--- config.mk ---
export PLATFORM = ihp-sg13g2
export DESIGN_NAME = uart_rx_param
export DESIGN_NICKNAME = d
export VERILOG_FILES = /design/src/rtl/uart_pkg.sv /design/src/rtl/sync_2ff.sv /design/src/rtl/uart_rx_param.sv
export SDC_FILE = /design/constraint.sdc
export NUM_CORES = 1
export LEC_CHECK = 0
export BUFFER_PORTS_ARGS = -buffer_cell sg13g2_buf_4
export CAP_MARGIN = 15
export CORE_MARGIN = 24
export CORE_UTILIZATION = 27
export DETAILED_ROUTE_END_ITERATION = 12
export PLACE_DENSITY = 0.55
export SLEW_MARGIN = 5
export SYNTH_ARGS = -nofsm -noshare
export SYNTH_HDL_FRONTEND = slang
export SYNTH_HIERARCHICAL = 1
export SYNTH_SLANG_ARGS = --single-unit
export TNS_END_PERCENT = 30
--- constraint.sdc ---
create_clock -name clk -period 1.4 [get_ports clk]
set_input_delay 0.07 -clock clk [delete_from_list [all_inputs] [get_ports clk]]
set_output_delay 0.07 -clock clk [all_outputs]
set_load 0.01 [all_outputs]
--- src/rtl/uart_pkg.sv ---
// Shared definitions for the parametrised UART receiver: FSM state encoding,
// parity mode codes and the default bit period.
package uart_pkg;

   typedef enum logic [2:0] {
      IDLE,
      START,
      DATA,
      PAR,
      STOP,
      WAIT_IDLE
   } state_e;

   localparam int PAR_NONE = 0;
   localparam int PAR_ODD  = 1;
   localparam int PAR_EVEN = 2;

   // 27 MHz system clock at 115200 baud
   localparam int DEFAULT_CLKS_PER_BIT = 234;

endpackage

--- src/rtl/sync_2ff.sv ---
// Two-flop synchroniser for a single asynchronous input; the reset value is a
// parameter so idle-high lines (UART) and idle-low lines (buttons) both fit.
module sync_2ff #(
   parameter logic RESET_VAL = 1'b0
) (
   input  logic clk,
   input  logic rst,
   input  logic d,
   output logic q
);

   logic [1:0] sync_q;
   logic [1:0] sync_d;

   always_comb begin
      sync_d = {sync_q[0], d};
   end

   always_ff @(posedge clk or posedge rst) begin
      if (rst) begin
         sync_q <= {2{RESET_VAL}};
      end else begin
         sync_q <= sync_d;
      end
   end

   assign q = sync_q[1];

endmodule

--- src/rtl/uart_rx_param.sv ---
// Parametrised UART receiver: configurable data width, optional parity, one or
// two stop bits, false-start rejection, error flags and a valid/ready output.
module uart_rx_param
   import uart_pkg::*;
#(
   parameter int CLKS_PER_BIT = DEFAULT_CLKS_PER_BIT,
   parameter int DATA_BITS    = 8,
   parameter int PARITY       = PAR_NONE,
   parameter int STOP_BITS    = 1
) (
   input  logic                 clk,
   input  logic                 rst,
   input  logic                 uart_rx,
   output logic [DATA_BITS-1:0] rx_data,
   output logic                 rx_valid,
   input  logic                 rx_ready,
   output logic                 frame_err,
   output logic                 parity_err,
   output logic                 overrun
);

   localparam int HALF = CLKS_PER_BIT / 2;
   localparam int CW   = $clog2(CLKS_PER_BIT);
   localparam int IW   = $clog2(DATA_BITS + 1);

   logic rx_s;

   sync_2ff #(.RESET_VAL(1'b1)) u_sync (
      .clk (clk),
      .rst (rst),
      .d   (uart_rx),
      .q   (rx_s)
   );

   state_e               state_q, state_d;
   logic [CW-1:0]        cnt_q, cnt_d;
   logic [IW-1:0]        idx_q, idx_d;
   logic [DATA_BITS-1:0] shift_q, shift_d;
   logic                 ferr_acc_q, ferr_acc_d;
   logic                 perr_acc_q, perr_acc_d;
   logic                 pend_q, pend_d;
   logic [DATA_BITS-1:0] rx_data_q, rx_data_d;
   logic                 rx_valid_q, rx_valid_d;
   logic                 frame_err_q, frame_err_d;
   logic                 parity_err_q, parity_err_d;
   logic                 overrun_q, overrun_d;
   logic                 bit_tick;

   assign bit_tick = (cnt_q == CW'(CLKS_PER_BIT - 1));

   always_comb begin
      state_d      = state_q;
      cnt_d        = cnt_q;
      idx_d        = idx_q;
      shift_d      = shift_q;
      ferr_acc_d   = ferr_acc_q;
      perr_acc_d   = perr_acc_q;
      pend_d       = 1'b0;
      rx_data_d    = rx_data_q;
      rx_valid_d   = rx_valid_q;
      frame_err_d  = frame_err_q;
      parity_err_d = parity_err_q;
      overrun_d    = overrun_q;

      case (state_q)
         IDLE: begin
            if (!rx_s) begin
               cnt_d   = '0;
               state_d = START;
            end
         end
         // The IDLE detection cycle counts towards the half bit, hence HALF-2.
         START: begin
            if (cnt_q == CW'(HALF - 2)) begin
               cnt_d = '0;
               if (rx_s) begin
                  state_d = IDLE;
               end else begin
                  state_d    = DATA;
                  idx_d      = '0;
                  ferr_acc_d = 1'b0;
                  perr_acc_d = 1'b0;
               end
            end else begin
               cnt_d = cnt_q + 1'b1;
            end
         end
         DATA: begin
            if (bit_tick) begin
               cnt_d   = '0;
               shift_d = {rx_s, shift_q[DATA_BITS-1:1]};
               if (idx_q == IW'(DATA_BITS - 1)) begin
                  idx_d   = '0;
                  state_d = (PARITY != PAR_NONE) ? PAR : STOP;
               end else begin
                  idx_d = idx_q + 1'b1;
               end
            end else begin
               cnt_d = cnt_q + 1'b1;
            end
         end
         PAR: begin
            if (bit_tick) begin
               cnt_d      = '0;
               perr_acc_d = ((^shift_q) ^ rx_s) != (PARITY == PAR_ODD);
               state_d    = STOP;
            end else begin
               cnt_d = cnt_q + 1'b1;
            end
         end
         STOP: begin
            if (bit_tick) begin
               cnt_d = '0;
               if (!rx_s) begin
                  ferr_acc_d = 1'b1;
               end
               if (idx_q == IW'(STOP_BITS - 1)) begin
                  idx_d   = '0;
                  pend_d  = 1'b1;
                  state_d = (ferr_acc_q || !rx_s) ? WAIT_IDLE : IDLE;
               end else begin
                  idx_d = idx_q + 1'b1;
               end
            end else begin
               cnt_d = cnt_q + 1'b1;
            end
         end
         // A held-low line (break) must not look like a stream of start bits.
         WAIT_IDLE: begin
            if (rx_s) begin
               state_d = IDLE;
            end
         end
         default: begin
            state_d = IDLE;
         end
      endcase

      if (pend_q) begin
         rx_data_d    = shift_q;
         frame_err_d  = ferr_acc_q;
         parity_err_d = perr_acc_q;
         overrun_d    = rx_valid_q && !rx_ready;
         rx_valid_d   = 1'b1;
      end else if (rx_valid_q && rx_ready) begin
         rx_valid_d = 1'b0;
      end
   end

   always_ff @(posedge clk or posedge rst) begin
      if (rst) begin
         state_q      <= IDLE;
         cnt_q        <= '0;
         idx_q        <= '0;
         shift_q      <= '0;
         ferr_acc_q   <= 1'b0;
         perr_acc_q   <= 1'b0;
         pend_q       <= 1'b0;
         rx_data_q    <= '0;
         rx_valid_q   <= 1'b0;
         frame_err_q  <= 1'b0;
         parity_err_q <= 1'b0;
         overrun_q    <= 1'b0;
      end else begin
         state_q      <= state_d;
         cnt_q        <= cnt_d;
         idx_q        <= idx_d;
         shift_q      <= shift_d;
         ferr_acc_q   <= ferr_acc_d;
         perr_acc_q   <= perr_acc_d;
         pend_q       <= pend_d;
         rx_data_q    <= rx_data_d;
         rx_valid_q   <= rx_valid_d;
         frame_err_q  <= frame_err_d;
         parity_err_q <= parity_err_d;
         overrun_q    <= overrun_d;
      end
   end

   assign rx_data    = rx_data_q;
   assign rx_valid   = rx_valid_q;
   assign frame_err  = frame_err_q;
   assign parity_err = parity_err_q;
   assign overrun    = overrun_q;

endmodule

==> impl_results.md, run 1 <==
* Fmax at 0.7957 GHz
* Inst Count DP at 222
* First-pass GRT wire length at 8.856 mm
* Synth cell types at 30
* Die Width at 164.9 µm
* Antenna cell count at 0
* Skew-Pair Late Insertion Delay at 0.22 ns
* CP Launch Type: register
* Starting DRT DRC Count at 83
* Slew HR at 87.17%
* CTS Sinks at 40
* Fin nets at 240
* CTS H-tree depth at 3
* Fraction of layout cells with a size suffix above 1 at 13.68%
* Final Cycle Share at 89.77%
* Number of global-route vias before repair at 1,532
* Post-Syn Instances at 196
* Clock period minus worst slack at 1.257 ns
* Routed WL at 5.492 mm
* Syn_nets at 200
* Pwr dens at 696.3 nW/µm²
* Yosys top cell by area: dfrbpq_1
* RSZ-0062 raised after global routing: no
* Mapped Area at 3689 µm²
* Synth area leaders: dfrbpq_1 (53%), mux2_1 (11%), o21ai_1 (4.7%)
* DR vias at 1,489
* N_taps at 0
* Final setup vio count at 0
* GRT overflow at 0
* CTS Buf Count at 9
* Critical path type: register to register
* Worst hold path type: input pin to asynchronous set/reset pin
* Final routed DRC violation total at 0
* Pins over their fanout limit at 0
* Antenna violations before repair at 0
* Synth Register Bits at 40
* Largest net degree at the start of global routing at 9
* Gr usage total at 2.852%
* Root Driver: buf_4
* Die Y at 164.9 µm
* Leakage at 584.8 nW
* Metal4 routed WL at 79 µm
* Required @ worst endpoint at 1.50 ns
* Syn_area_per_cell at 18.82 µm²
* Core Region at 13,230 µm²
* Hold Fails Final Rpt at 0
* WL/cell at 23.47 µm
* Count of pins over their slew limit at 0
* Clock Pin Slew Worst Setup and Hold Paths at 0.05 ns
* CP max FO at 8
* Non-filler instance count after layout at 234
* DR vias/cell at 6.363
* Gpl congestion at 0.4642
* Metal2 wire length at 2.692 mm
* Initial Util at 27.89%
* Row cnt at 30
* CTS Buffer Depth at 2
* Crit path DAT at 1.35 ns
* YS warnings at 4
* Routed Antenna Nets at 0
* Max Clock Skew at 0.008043 ns
* Top cell type's share of synthesized area at 53.12%
* Die ar. at 27,190 µm²
* Synthesis-to-layout area growth at 12.00%
* Sequential area share after synthesis at 53.12%
* Max Cap Viol at 0
* Final HPWL from detailed placement at 4.251 mm
* Setup tns final at 0 ns
* Worst-Margin Slew at 0.3216 ns
* Max VDD drop at 13,610 µV
* Status: finished clean
* CP Capture Type: register
* Drt pass-1 iters at 4
* CTS tree: built
* Number of port buffers at 15
* DR WL Metal3 at 2.720 mm
* Ports at 16
sequential cells by signal (all words and copies together) (netlist names), 2 cells and up:
| signal | count |
|---|---|
| cnt_q | 8 |
| rx_data | 8 |
| shift_q | 8 |
| idx_q | 4 |
| state_q | 3 |
| u_sync/sync_q | 2 |
worst max-delay path, stage by stage (launching register included):
cell      delay (ns)
dfrbpq_1        0.27
buf_1           0.15
inv_1           0.11
nor3_1          0.12
nor3_1          0.06
or4_1           0.26
mux2_1          0.16
area by class of cell:
class | count | area (µm²)
clock buffer | 9 | 130.6
fill | 885 | 9096
inverter | 8 | 48.99
multi-input combinational | 140 | 1595
sequential | 40 | 1960
timing repair buffer | 37 | 397.4
power breakdown:
group          switching [mW]  internal, mW  total, mW
combinational           0.357         0.281      0.638
clock                   0.236         0.235      0.472
sequential             0.0899          1.68       1.77
total                   0.683          2.19       2.88
cell families after synthesis:
| group | count (synthesis) | synth area share [%] |
|---|---|---|
| compound gates | 29 | 7.622 |
| xor+xnor | 14 | 5.509 |
| buf+inv | 16 | 3.640 |
| flops | 40 | 53.12 |
| mux | 22 | 10.82 |
| simple gates | 75 | 19.28 |
through the flow:
step	utilization, %	setup slack (ns)	area, µm²	power, mW	hold slack [ns]
2_1_floorplan	-	0.3076	3689	2.290	0.1178
3_3_place_gp	29.95	0.1451	3961	2.417	0.1856
3_5_place_dp	29.95	0.1014	3961	2.415	0.1883
4_1_cts	31.06	0.08882	4108	2.893	0.04860
5_1_grt	31.23	0.04980	4131	3.015	0.03443
6_report	31.23	0.1432	4131	2.877	0.05600
layer usage:
| layer | vias to the layer above | GRT usage (%) | share of wire, % |
|---|---|---|---|
| Metal1 | 803 | - | - |
| Metal2 | 664 | 6.428 | 49 |
| Metal3 | 22 | 5.108 | 50 |
| Metal4 | 0 | 0 | 1.4 |
| Metal5 | - | 0 | 0 |
worst paths after layout:
path | from | end | slack [ns] | cells past startpoint
min reg2reg | u_sync/sync_q[0] | u_sync/sync_q[1] | 0.20 | 0
max in group asynchronous | rst | rx_data[6] | 0.82 | 4
min | rst | u_sync/sync_q[1] | 0.06 | 2
max | state_q[2] | state_q[1] | 0.14 | 6
min in group clk | rx_ready | rx_valid | 0.08 | 3
max reg2reg | state_q[2] | state_q[1] | 0.14 | 6
what timing repair did:
action | CTS | global route
hold buffers | 1 | 0
hold endpoints to repair | 1 | 0
resized for setup | 0 | 1
setup buffers | 0 | 2
endpoints found under the setup margin | 0 | 6
synth_stat cells:
master     n
nor2_1    14
a22oi_1    2
a221oi_1   2
dfrbpq_1  40
or3_1      3
and2_1     3
or4_1      2
a21o_1     1
buf_4      1
inv_2      3
mux2_1    22
buf_8      1
nor3_1     5
nor2b_1    4
nand3_1    9
and4_1     1
or2_1      2
xnor2_1   10
nand2_1    9
nand3b_1   3
o21ai_1   19
inv_1      5
nand4_1    7
a21oi_1    5
nand2b_1   7
buf_1      4
nor3_2     2
nor4_1     4
buf_2      2
xor2_1     4
cell usage in the layout (no fill, tap or decap), drive strengths merged, types with 2 or more instances in the layout:
cell type  synthesis  layout
nor2              14      14
nand4              7       7
a221oi             2       2
xnor2             10      10
nor4               4       4
nand2b             7       7
buf                8      45
dfrbpq            40      40
nor2b              4       4
inv                8       8
nor3               7       7
or2                2       2
nand3b             3       3
a21oi              5       5
xor2               4       4
or4                2       2
a22oi              2       2
nand3              9       9
o21ai             19      19
or3                3       3
nand2              9       9
mux2              22      22
and2               3       3
Note: power is estimated with default switching activity, not from simulation.
==> inputs of run 2 (changes only) <==
BUFFER_PORTS_ARGS = -buffer_cell sg13g2_buf_2   (was -buffer_cell sg13g2_buf_4)
CORE_UTILIZATION = 59   (was 27)
PLACE_DENSITY = 0.93   (was 0.55)
==> impl_results.md, run 2 (synthesis gave the netlist of run 1 again) <==
* Status: finished clean
* Antenna violations before repair at 0 (unchanged)
* Critical path type: register to register
* Max VDD drop at 5000 µV (-63%)
* Register Area at 1961 µm² (about the same)
* Inst Count DP at 222 (unchanged)
* CTS Buffer Depth at 2 (unchanged)
* Synthesis-to-layout area growth at 9.838%
* Root Driver: buf_4
* GRT overflow at 0 (unchanged)
* Slew HR at 88.38% (+1.2 points)
* Final HPWL from detailed placement at 4.171 mm (-1.9%)
* First-pass GRT wire length at 9.194 mm (+3.8%)
* Drt pass-1 iters at 4 (unchanged)
* Crit-path cells: nand3b_1 > nor3_2 > buf_1 > nor2b_1 > or4_1 > mux2_1
* Fmax at 0.7648 GHz (-3.9%)
* Most frequent cells in the layout: dfrbpq_1 (39), mux2_1 (22), buf_1 (20)
* CTS tree: built
* Fillers at 260 (-71%)
* CP Launch Point: cnt_q[1]
* CTS H-tree depth at 3 (unchanged)
* Worst hold path type: input pin to asynchronous set/reset pin
* CP max stage delay at 0.23 ns (-0.04 ns)
* Die Y at 127.1 µm (-23%)
* Number of global-route vias before repair at 1,496 (-2.3%)
* Count of pins over their slew limit at 0 (unchanged)
* Pwr dens at 711.3 nW/µm² (+2.2%)
* Number of port buffers at 15 (unchanged)
* WL/cell at 23.99 µm (+2.2%)
* Largest net degree at the start of global routing at 9 (unchanged)
* N_taps at 0 (unchanged)
* Ports at 16 (unchanged)
* Required @ worst endpoint at 1.50 ns (about the same)
* Gpl congestion at 0.4730 (+1.9%)
* CP Launch Type: register
* Tot Pwr at 2.882 mW (+0.18%)
* DR vias/cell at 6.694 (+5.2%)
* Starting DRT DRC Count at 80 (-3.6%)
* Final routed DRC violation total at 0 (unchanged)
* Skew-Pair Late Insertion Delay at 0.23 ns (about the same)
* Final Cycle Share at 93.39% (+3.6 points)
* Most common cell after layout, fill and taps aside: dfrbpq_1
* Gr usage total at 5.121% (+2.3 points)
* Final setup vio count at 0 (unchanged)
* Fraction of layout cells with a size suffix above 1 at 13.62% (-0.058 points)
* Crit path DAT at 1.41 ns (+0.06 ns)
* Metal4 routed WL at 208 µm (+160%)
* Initial Util at 61.98% (+34 points)
* Routed WL at 5.638 mm (+2.7%)
* CP Capture Type: register
* Core Region at 5951 µm² (-55%)
* Setup tns final at 0 ns (unchanged)
* DR vias at 1,573 (+5.6%)
* Die Width at 127.1 µm (-23%)
* Clock period minus worst slack at 1.307 ns (+0.05070 ns)
* Max Clock Skew at 0.008587 ns (+0.0005445 ns)
* Antenna cell count at 0 (unchanged)
* CTS Buf Count at 9 (unchanged)
* Area used by multi-input combinational logic at 1595 µm² (unchanged)
* Routed Antenna Nets at 0 (unchanged)
* Metal2 wire length at 3.035 mm (+13%)
* Fin nets at 241 (+0.42%)
* CTS Sinks at 40 (unchanged)
* CP max FO at 7 (-1)
* DR WL Metal3 at 2.394 mm (-12%)
* Worst-Margin Slew at 0.2915 ns (-0.03017 ns)
* CP max-delay cell: dfrbpq_1
* Pins over their fanout limit at 0 (unchanged)
* Hold Slack at 0.05760 ns (+0.001598 ns)
* Hold Fails Final Rpt at 0 (unchanged)
* Critical R2R Launch: cnt_q[1]
* Final Util at 68.08% (+37 points)
* Clock Pin Slew Worst Setup and Hold Paths at 0.05 ns (about the same)
* Non-filler instance count after layout at 235 (+0.43%)
* Die ar. at 16,150 µm² (-41%)
* Max Cap Viol at 0 (unchanged)
* Leakage at 143.9 nW (-75%)
* Row cnt at 20 (-33%)
==> run 2: worst paths after layout <==
check / depth (start not counted) / slack, ns / to
worst min register to register: 0 / 0.20 / u_sync/sync_q[1]
min in group clk: 3 / 0.08 / rx_valid
worst min-delay path: 2 / 0.06 / u_sync/sync_q[0]
worst max register to register: 6 / 0.09 / state_q[1]
max in group asynchronous: 4 / 0.84 / rx_data[3]
worst max-delay path: 6 / 0.09 / state_q[1]
==> run 2: through the flow <==
step | worst slack [ns] | instance area [µm²]
final | 0.09254 | 4052
after CTS | 0.06813 | 4026
after floorplan | 0.3076 | 3689
after global routing | -0.001779 | 4052
after global placement | 0.1609 | 3879
after detailed placement | 0.1343 | 3879
==> run 2: area by class of cell <==
class,instances,area share (%)
timing repair buffer,38,7.792
clock buffer,9,3.224
sequential,40,48.41
inverter,8,1.209
multi-input combinational,140,39.36
==> run 2: what timing repair did <==
action	CTS	global route
resized for setup	0	2
endpoints found under the setup margin	0	11
hold endpoints to repair	1	0
setup buffers	0	3
hold buffers	1	0
==> run 2: worst max-delay path: cells and delay by family, from the launching register on <==
kind                   cells  cell delay, ns
muxes                      1            0.15
and+or+nand+nor            4            0.67
buffers and inverters      1            0.14
DFF                        1            0.23
==> run 2: power breakdown <==
part	total [mW]	switching, mW	internal, mW
logic	0.636	0.355	0.281
registers	1.77	0.0900	1.68
clock network	0.477	0.241	0.235
total	2.88	0.686	2.20
==> run 2: per-layer routing <==
layer   GRT usage (%)  share of wire [%]
Metal5              0                  0
Metal2          14.00                 54
Metal3          7.297                 42
Metal4              0                3.7
==> inputs of run 3 (changes only) <==
--- a/config.mk
+++ b/config.mk
@@ -12,4 +12,5 @@
 export DETAILED_ROUTE_END_ITERATION = 12
 export PLACE_DENSITY = 0.93
+export REMOVE_ABC_BUFFERS = 1
 export SLEW_MARGIN = 5
 export SYNTH_ARGS = -nofsm -noshare
==> constraint.sdc (replaced) <==
create_clock -name clk -period 1.4 [get_ports clk]
set_input_delay 0.07 -clock clk [delete_from_list [all_inputs] [get_ports clk]]
set_output_delay 0.07 -clock clk [all_outputs]
set_load 0.05 [all_outputs]
==> impl_results.md, run 3 (synthesis gave the netlist of run 1 again) <==
* Routed WL at 5.846 mm (+3.7%)
* Most frequent cells in the layout: dfrbpq_1 (40), mux2_1 (22), o21ai_1 (19)
* Slew HR at 88.11% (-0.27 points)
* Initial Util at 61.98% (unchanged)
* Clock period minus worst slack at 1.308 ns (+0.0009365 ns)
* Antenna violations before repair at 0 (unchanged)
* Top layer in use: Metal4
* Metal2 wire length at 3.071 mm (+1.2%)
* CP Launch Type: register
* Leakage at 142.6 nW (-0.91%)
* Worst-Margin Slew at 0.2982 ns (+0.006704 ns)
* Synthesis-to-layout area growth at 9.641%
* Fraction of layout cells with a size suffix above 1 at 13.79% (+0.18 points)
* Skew-Pair Late Insertion Delay at 0.22 ns (about the same)
* Pins over their fanout limit at 0 (unchanged)
* Row cnt at 20 (unchanged)
* Routed Antenna Nets at 0 (unchanged)
* First-pass GRT wire length at 9.604 mm (+4.5%)
* Setup tns final at 0 ns (unchanged)
* Largest net degree at the start of global routing at 9 (unchanged)
* Worst hold path type: input pin to asynchronous set/reset pin
* Gpl congestion at 0.4938 (+4.4%)
* Most common cell after layout, fill and taps aside: dfrbpq_1
* Post-route setup slack at 0.09160 ns (-0.0009365 ns)
* Die Y at 127.1 µm (unchanged)
* Final HPWL from detailed placement at 4.467 mm (+7.1%)
* WL/cell at 25.20 µm (+5.0%)
* CTS Sinks at 40 (unchanged)
* Root Driver: buf_4
* Die Width at 127.1 µm (unchanged)
* Fmax at 0.7643 GHz (about the same)
* Die ar. at 16,150 µm² (unchanged)
* Pre-CTS setup slack at 0.1105 ns (-0.02381 ns)
* Max VDD drop at 5856 µV (+17%)
* CP Capture Type: register
* Antenna cell count at 0 (unchanged)
* Max Clock Skew at 0.004672 ns (-0.003916 ns)
* Final setup vio count at 0 (unchanged)
* Critical path type: register to register
* DR vias/cell at 6.737 (+0.65%)
* Number of port buffers at 15 (unchanged)
* CTS Buf Count at 9 (unchanged)
* Core Region at 5951 µm² (unchanged)
* Drt pass-1 iters at 4 (unchanged)
* CTS tree: built
* Pwr dens at 712.3 nW/µm² (+0.14%)
* Status: finished clean
* DR WL Metal3 at 2.517 mm (+5.1%)
* Ports at 16 (unchanged)
* GRT overflow at 0 (unchanged)
* Post-CTS Resized at 0 (unchanged)
* Fin nets at 238 (-1.2%)
* Final Cycle Share at 93.46% (about the same)
* Crit path DAT at 1.41 ns (about the same)
* Hold Fails Final Rpt at 0 (unchanged)
* CTS Buffer Depth at 2 (unchanged)
* CTS H-tree depth at 3 (unchanged)
* Count of pins over their slew limit at 0 (unchanged)
* RSZ-0062 raised after global routing: no
* Gr usage total at 5.376% (+0.25 points)
* Starting DRT DRC Count at 150 (+88%)
* Max Cap Viol at 0 (unchanged)
* N_taps at 0 (unchanged)
* Clock Pin Slew Worst Setup and Hold Paths at 0.04 ns (about the same)
* Final routed DRC violation total at 0 (unchanged)
* Required @ worst endpoint at 1.51 ns (about the same)
* Number of global-route vias before repair at 1,546 (+3.3%)
* CP max FO at 8 (+1)
* DR vias at 1,563 (-0.64%)
* Metal4 routed WL at 257 µm (+24%)
## run 3: layout make-up
class	instances	area, µm²
inverter	8	48.99
clock buffer	9	130.6
multi-input combinational	140	1595
timing repair buffer	35	310.3
sequential	40	1960
fill	273	1907
## run 3: timing repair
item | 4_1_cts | 5_1_grt
endpoints found under the setup margin | 0 | 9
setup buffers | 0 | 2
hold buffers | 1 | 0
endpoints found under the hold margin | 1 | 0
## run 3: path summary, 6_finish.rpt
| kind | cells after the start | to | slack [ns] | startpoint |
|---|---|---|---|---|
| max | 6 | shift_q[0] | 0.09 | cnt_q[2] |
| min | 2 | u_sync/sync_q[0] | 0.05 | rst |
| max reg2reg | 6 | shift_q[0] | 0.09 | cnt_q[2] |
| min reg2reg | 0 | u_sync/sync_q[1] | 0.19 | u_sync/sync_q[0] |
| max in group asynchronous | 4 | idx_q[3] | 0.78 | rst |
| min in group clk | 3 | rx_valid | 0.07 | rx_ready |
## run 3: power by group
part | switching [mW] | internal (mW) | total [mW]
clock | 0.234 | 0.235 | 0.470
sequential | 0.0895 | 1.68 | 1.77
combinational | 0.363 | 0.281 | 0.645
## run 3: critical path, cell delays in order, from the launching register on
cell and delay (ns):
dfrbpq_1 0.24, nand3b_1 0.22, nor3_2 0.14, buf_8 0.11
nand4_1 0.11, buf_1 0.20, mux2_1 0.18
## run 3: stage by stage
step	hold slack [ns]	instances	area, µm²	utilization [%]	power, mW
floorplan	0.1178	188	3603	-	2.234
global placement	0.1800	220	3865	64.94	2.388
detailed placement	0.1819	220	3865	64.94	2.417
CTS	0.04537	230	4012	67.41	2.881
global route	0.03316	232	4044	67.96	3.029
finish	0.05214	232	4044	67.96	2.881
## run 3: metal layers
metal | vias up | global-route usage, %
Metal3 | 50 | 7.922
Metal1 | 802 | -
Metal2 | 711 | 14.35
Metal4 | 0 | 0
Metal5 | - | 0
